**src/rtl/latch_write_sequencer.sv**
```systemverilog
// Round-robin write sequencer for a shared bank of level-sensitive D latches.
// Drives registered D/EN with a setup / enable-pulse / hold sequence, then acks the winner.
module latch_write_sequencer #(
    parameter int unsigned NREQ  = 4,
    parameter int unsigned W     = 8,
    parameter int unsigned SETUP = 1,
    parameter int unsigned PULSE = 2,
    parameter int unsigned HOLD  = 1
) (
    input  logic              clk,
    input  logic              rst_n,
    input  logic [NREQ-1:0]   req,
    input  logic [NREQ*W-1:0] din,
    output logic [NREQ-1:0]   ack,
    output logic [W-1:0]      D,
    output logic              EN,
    output logic              busy
);
    localparam int unsigned IW = (NREQ > 1) ? $clog2(NREQ) : 1;

    typedef enum logic [2:0] {
        S_IDLE,
        S_SETUP,
        S_PULSE,
        S_HOLD,
        S_DONE
    } state_t;

    state_t            state_q, state_d;
    logic [7:0]        cnt_q, cnt_d;
    logic [IW-1:0]     ptr_q, ptr_d;
    logic [IW-1:0]     win_q, win_d;
    logic [W-1:0]      d_q, d_d;
    logic              en_q, en_d;
    logic              busy_q, busy_d;
    logic [NREQ-1:0]   ack_q, ack_d;

    logic              grant_found;
    logic [IW-1:0]     grant_idx;
    logic [IW-1:0]     cand;
    int unsigned       idx;

    // First high request at or after ptr, wrapping modulo NREQ.
    always_comb begin
        grant_found = 1'b0;
        grant_idx   = '0;
        cand        = '0;
        idx         = 0;
        for (int unsigned i = 0; i < NREQ; i++) begin
            idx  = (32'(ptr_q) + i) % NREQ;
            cand = IW'(idx);
            if (!grant_found && req[cand]) begin
                grant_found = 1'b1;
                grant_idx   = cand;
            end
        end
    end

    always_comb begin
        state_d = state_q;
        cnt_d   = cnt_q;
        ptr_d   = ptr_q;
        win_d   = win_q;
        d_d     = d_q;

        case (state_q)
            S_IDLE: begin
                if (grant_found) begin
                    state_d = S_SETUP;
                    cnt_d   = 8'(SETUP - 1);
                    d_d     = din[grant_idx*W +: W];
                    win_d   = grant_idx;
                    ptr_d   = (grant_idx == IW'(NREQ - 1)) ? '0 : grant_idx + IW'(1);
                end
            end
            S_SETUP: begin
                if (cnt_q == '0) begin
                    state_d = S_PULSE;
                    cnt_d   = 8'(PULSE - 1);
                end else begin
                    cnt_d = cnt_q - 8'd1;
                end
            end
            S_PULSE: begin
                if (cnt_q == '0) begin
                    state_d = S_HOLD;
                    cnt_d   = 8'(HOLD - 1);
                end else begin
                    cnt_d = cnt_q - 8'd1;
                end
            end
            S_HOLD: begin
                if (cnt_q == '0) begin
                    state_d = S_DONE;
                    cnt_d   = '0;
                end else begin
                    cnt_d = cnt_q - 8'd1;
                end
            end
            S_DONE: begin
                state_d = S_IDLE;
                cnt_d   = '0;
            end
            default: begin
                state_d = S_IDLE;
                cnt_d   = '0;
            end
        endcase
    end

    // Outputs are decoded from the next state so they register in step with it.
    always_comb begin
        en_d   = (state_d == S_PULSE);
        busy_d = (state_d != S_IDLE);
        ack_d  = '0;
        if (state_d == S_DONE) begin
            ack_d[win_d] = 1'b1;
        end
    end

    always_ff @(posedge clk or negedge rst_n) begin
        if (!rst_n) begin
            state_q <= S_IDLE;
            cnt_q   <= '0;
            ptr_q   <= '0;
            win_q   <= '0;
            d_q     <= '0;
            en_q    <= 1'b0;
            busy_q  <= 1'b0;
            ack_q   <= '0;
        end else begin
            state_q <= state_d;
            cnt_q   <= cnt_d;
            ptr_q   <= ptr_d;
            win_q   <= win_d;
            d_q     <= d_d;
            en_q    <= en_d;
            busy_q  <= busy_d;
            ack_q   <= ack_d;
        end
    end

    assign D    = d_q;
    assign EN   = en_q;
    assign busy = busy_q;
    assign ack  = ack_q;
endmodule

```
**config.mk**
```make
export PLATFORM = asap7
export DESIGN_NAME = latch_write_sequencer
export DESIGN_NICKNAME = d
export VERILOG_FILES = /design/src/rtl/latch_write_sequencer.sv
export SDC_FILE = /design/constraint.sdc
export NUM_CORES = 1
export LEC_CHECK = 0
export BUFFER_PORTS_ARGS = -buffer_cell BUFx2_ASAP7_75t_R
export CAP_MARGIN = 20
export CORE_UTILIZATION = 45
export CORNER = TC
export DETAILED_ROUTE_END_ITERATION = 16
export HOLD_SLACK_MARGIN = 8.0
export PLACE_DENSITY_LB_ADDON = 0.05
export REMOVE_ABC_BUFFERS = 1
export SLEW_MARGIN = 10
export SYNTH_ARGS = -nofsm -noshare
export SYNTH_HDL_FRONTEND = slang
export SYNTH_SLANG_ARGS = --single-unit
```
**constraint.sdc**
```tcl
# times in ps, capacitances in fF
create_clock -name clk -period 290 [get_ports clk]
set_input_delay 58 -clock clk [delete_from_list [all_inputs] [get_ports clk]]
set_output_delay 58 -clock clk [all_outputs]
set_load 10 [all_outputs]
```
======== Yosys cells after proc, flatten, opt, wreduce, memory -nomap -nowiden ========
Index checks and enable logic that the tools add are counted.
cells by class
  $add $sub $neg .......................... 5
  magnitude comparators ................... 6
  equal/unequal tests ..................... 7
  shift-type cells ........................ 1
  muxes and demuxes ....................... 31
  reductions and logical operators ........ 12
operators with widths
  operator                                                           count
  variable part select 32 x 6 -> 8 bit                               1
  two-way mux 8 bit                                                  3
  one-hot mux 8 bit (3 select lines)                                 1
  < comparator 2 x 3 -> 1 bit, second input constant                 5
  two-way mux 2 bit                                                  7
  two-way mux 3 bit                                                  4
  one-hot mux 3 bit (4 select lines)                                 1
  equality test 3 x 2 -> 1 bit, second input constant                3
  two-way mux 1 bit                                                  9
  binary-select mux 1 bit (select 2 bit)                             4
  logical NOT 8 bit                                                  1
  subtractor 8 x 1 -> 8 bit, second input constant                   1
  adder 2 x 1 -> 2 bit, second input constant                        2
  adder 2 bit, second input constant                                 2
  logical AND 1 bit                                                  4
  two-way mux 4 bit                                                  1
  equality test 3 x 1 -> 1 bit, second input constant                1
  equality test 3 bit, second input constant                         1
  logical NOT 1 bit                                                  3
  logical NOT 3 bit                                                  1
  nonzero test 3 bit                                                 1
  demux 1 bit (select 2 bit)                                         1
  equality test 2 bit, second input constant                         1
  greater-or-equal comparator 2 x 1 -> 1 bit, second input constant  1
  other kinds (3)                                                    3
storage, ports and cells
  register bits after elaboration ......... 29
  bits of input ports ..................... 38
  output and inout port bits .............. 14

======== Logic depth before layout (Yosys ltp) ========
  depth in word-level cells ............... 19
  mapped depth ............................ 8
  depth with buffers taken out ............ 5

======== Worst setup path before layout ========
No wires, ideal clock.
  path kind ............................... register -> register
  from .................................... reg ptr_q[1]
  to ...................................... reg d_q[0], in the netlist D[0]
  data arrival time ....................... 257.6 ps
  data required time ...................... 269.6 ps
  slack ................................... 12.1 ps
  cell stages (with the launch flop) ...... 7
  path buffers ............................ 1
  period minus slack after synthesis ...... 277.9 ps
  path through ............................ DFFASRHQNx1 -> INVx1 -> AO21x1 -> AOI211x1 -> BUFx3 -> NAND2x1 -> OA211x2
between the ends
  cells in the longest elaborated chain, start to end .. 13
RTL lines
  what                                                                           line  text
  start, declared                                                                31    logic [IW-1:0] ptr_q, ptr_d;
  start signal, assigned                                                         134   ptr_q <= ptr_d;
  parallel branches: the longest is 13 deep, another holds adder 2 x 1 -> 2 bit  n/a
  end signal, assigned                                                           127   d_q <= '0;
  end signal, assigned                                                           136   d_q <= d_d;
  end, declared                                                                  33    logic [W-1:0] d_q, d_d;
Several ways; the timed one is not identified. The select of a mux whose other input is x is not followed.
A chain may end at the register's enable or synchronous reset.

======== Worst setup path after layout ========
Ends and elaborated chain as after synthesis.

==> results.toml <==
[run_status]
status = "finished, final reports clean"

[logic_synthesis]
synth_commonest_cells = "OA211x2, DFFASRHQNx1, INVx1"
ys_seq_area_share_pct = 39.1
synth_compound_area_share_pct = 27.3
yosysUniqueCellTypes = 28
synthXorXnorAreaFrac_pct = 4.56
synth_area_per_cell_um2 = 0.138
synthTopCellsByArea = "DFFASRHQNx1, OA211x2, XNOR2x2"
yosys_register_bits = 29
syn_area_um2 = 28.1
synthAdderAreaFrac_pct = 0
synth.top_cell.area_share_pct = 39.1
syn_inst = 204
synth.most_common_cell = "OA211x2"
synth-simple-area-share_pct = 20.5
synthArstFlopShare_pct = 100
yosysTopAreaCell = "DFFASRHQNx1"
synth_ff_type = "DFFASRHQNx1"
synth_comb_area_leader = "compound AO/OA/AOI/OAI gates"
yosysWarnings = 1

[route]
wl_um = 554
first_iter_violations = 37
num_vias = 2199
wire_per_inst_um = 1.61
ant_nets = 0
drcViolationCount = 0
vias_per_cell = 6.37
wl_m4_um = 71
routed-wl-m3_um = 256
dr.pass1.iters = 3
drt-m2-wl_um = 203

[global_route]
grt_pass1_wl_um = 912
grt.overflow.total = 0
grt_pass1_vias = 2017
grt_max_degree = 30
grt_util_all_layers_pct = 7.19

[setup_path]
crit_cells = 5
endpoint_kind = "register"
reg2reg_depth = 5
crit_path_frequent_cell = "OA211x2"
cp_cell_sequence = "OAI21x1 > AO221x2 > OA211x2 > OR4x1 > OA211x2"
crit_family = "compound AO/OA/AOI/OAI gates"
crit_path_start_kind = "register"
crit_fanout = 15
arrival_ps = 326
slowest_stage = "DFFASRHQNx1"
path_buf_inv = 0
cp.required_ps = 334
critPathMaxStageDelay_ps = 80
crit_type = "reg2reg"

[timing]
fin_crit_sh_pct = 97.2
tightest_slew_ps = 123
fmax_mhz = 3550
rsz0062_at_grt = "false"
setup_viol = 0
min_period_ps = 282
timing.final.ws_setup_ps = 8.02
maxSlewViolCount = 0
finalHoldViolCount = 0
relSlewSlack_pct = 61.6
skew_ps = 4.38

[clock_network]
cts_tree = "done"
cts_buffers = 5
root_buffer = "BUFx2"
cts-htree-levels = 2
insertion_delay_ps = 50
cts_max_path_buffers = 2
hold_buffers = 0
clk_pin_slew_ps = 29
cts_sinks = 29

[cells_and_area]
multi_input_area_um2 = 14.8
regArea_um2 = 11.0
fill_cells = 363
antennaDiodeCount = 0
fin_nets = 326
drive_gt1_share_pct = 48.1
areaGrowthSynthToFinish_pct = 26.2

[floorplan]
die_y_um = 9.91
dieArea_um2 = 98.1
num_io_pins = 52
core_area_um2 = 59.2
num_rows = 28
die_x_um = 9.91
start_util_pct = 47.5

[power]
swShare_pct = 42.9
power_density_nw_per_um2 = 23200
peakVddDrop_mv = 4.02
total_power_uw = 825
intPower_uw = 471
p_leak_uw = 0.0242
seq_power_share_pct = 26.0
p_sw_uw = 354
p_clk_share_pct = 11.5
power_frac_comb_pct = 62.5

[placement]
dp_hpwl_um = 416
place_ws_ps = 6.55
place.gp.congestion = 0.519
port_buffers = 51

[run]
maxCapViolations = 0

[hold_path]
hold_path_class = "in2async"
[path summary, 6_finish.rpt]
path                                           start                   end  slack [ps]
worst max-delay path            ptr_q[1]$_DFFE_PN0P_      D[0]$_DFFE_PN0P_           8
worst min-delay path                           rst_n  cnt_q[3]$_DFFE_PN0P_          24
worst max register to register  ptr_q[1]$_DFFE_PN0P_      D[0]$_DFFE_PN0P_           8
worst min register to register  cnt_q[7]$_DFFE_PN0P_  cnt_q[7]$_DFFE_PN0P_          57
max in group asynchronous                      rst_n  state_q[0]$_DFF_PN0_         237
min in group clk                             din[27]      D[3]$_DFFE_PN0P_          54
[through the flow]
stage	TNS, ps	util, %	instance area, um^2	instances	hold WS, ps
after CTS	0	59.6	35.3	343	24.8
final	0	60.0	35.5	345	24.2
after global placement	0	58.1	34.4	335	58.8
after floorplan	-221	-	28.1	218	36.8
after global routing	0	60.0	35.5	345	24.4
after detailed placement	0	58.1	34.4	335	59.3
[routing by layer]
metal  vias to the layer above  GRT usage [%]  share of wire, %
M7                           -              0                 0
M6                           0              0                 0
M5                           0           2.76               4.2
M4                          27           4.22                13
M3                         126           12.9                46
M2                        1184           15.7                37
M1                         862              -                 -
[registers in the layout (all words and copies together) (netlist names)]
register  flops
EN            1
busy          1
ack           4
ptr_q         2
win_q         2
state_q       3
cnt_q         8
D             8
[area by class of cell]
cell class                 instances  area share (%)
multi-input combinational        135            41.6
tie                               29            3.57
sequential                        29            31.0
timing repair buffer              63            13.6
clock buffer                       8            2.59
tap                               56            4.60
inverter                          25            3.08
[power groups by stage]
stage	sequential, uW	clock [uW]	combinational [uW]
after global placement	218	0	508
after detailed placement	219	0	510
final	214	95.1	516
after global routing	218	102	538
after CTS	215	96.6	511
after floorplan	218	0	418
[repair_timing]
item	4_1_cts	5_1_grt
setup buffers	0	2
gates resized for setup	0	1
setup endpoints to repair	0	8
[cell families after synthesis]
group | Yosys count
buffers and inverters | 39
XOR/XNOR | 8
other | 1
AND/OR/NAND/NOR | 59
AO/OA/AOI/OAI | 68
flip-flops | 29
[cells in the final DEF, fill, tap and decap left out]
master	netlist	layout
BUFx10	0	1
OA21x2	11	11
OR3x1	2	2
AO221x2	1	1
BUFx6f	2	1
OR4x1	9	9
AND4x1	3	3
NAND2x1	14	13
OR2x2	2	2
NOR2x1	4	4
AOI211x1	1	1
NAND2x2	1	2
INVx1	25	25
TIEHIx1	1	29
BUFx3	8	11
AND2x2	9	9
AND3x1	11	11
BUFx8	0	2
AND5x1	1	1
AOI21x1	4	4
XNOR2x2	8	8
AO21x1	11	11
AO22x2	1	1
BUFx2	4	56
OA211x2	33	33
NOR3x1	2	2
OAI21x1	5	5
AOI221x1	1	1
AND5x2	1	1
DFFASRHQNx1	29	29
Note: power is estimated with default switching activity, not from simulation.
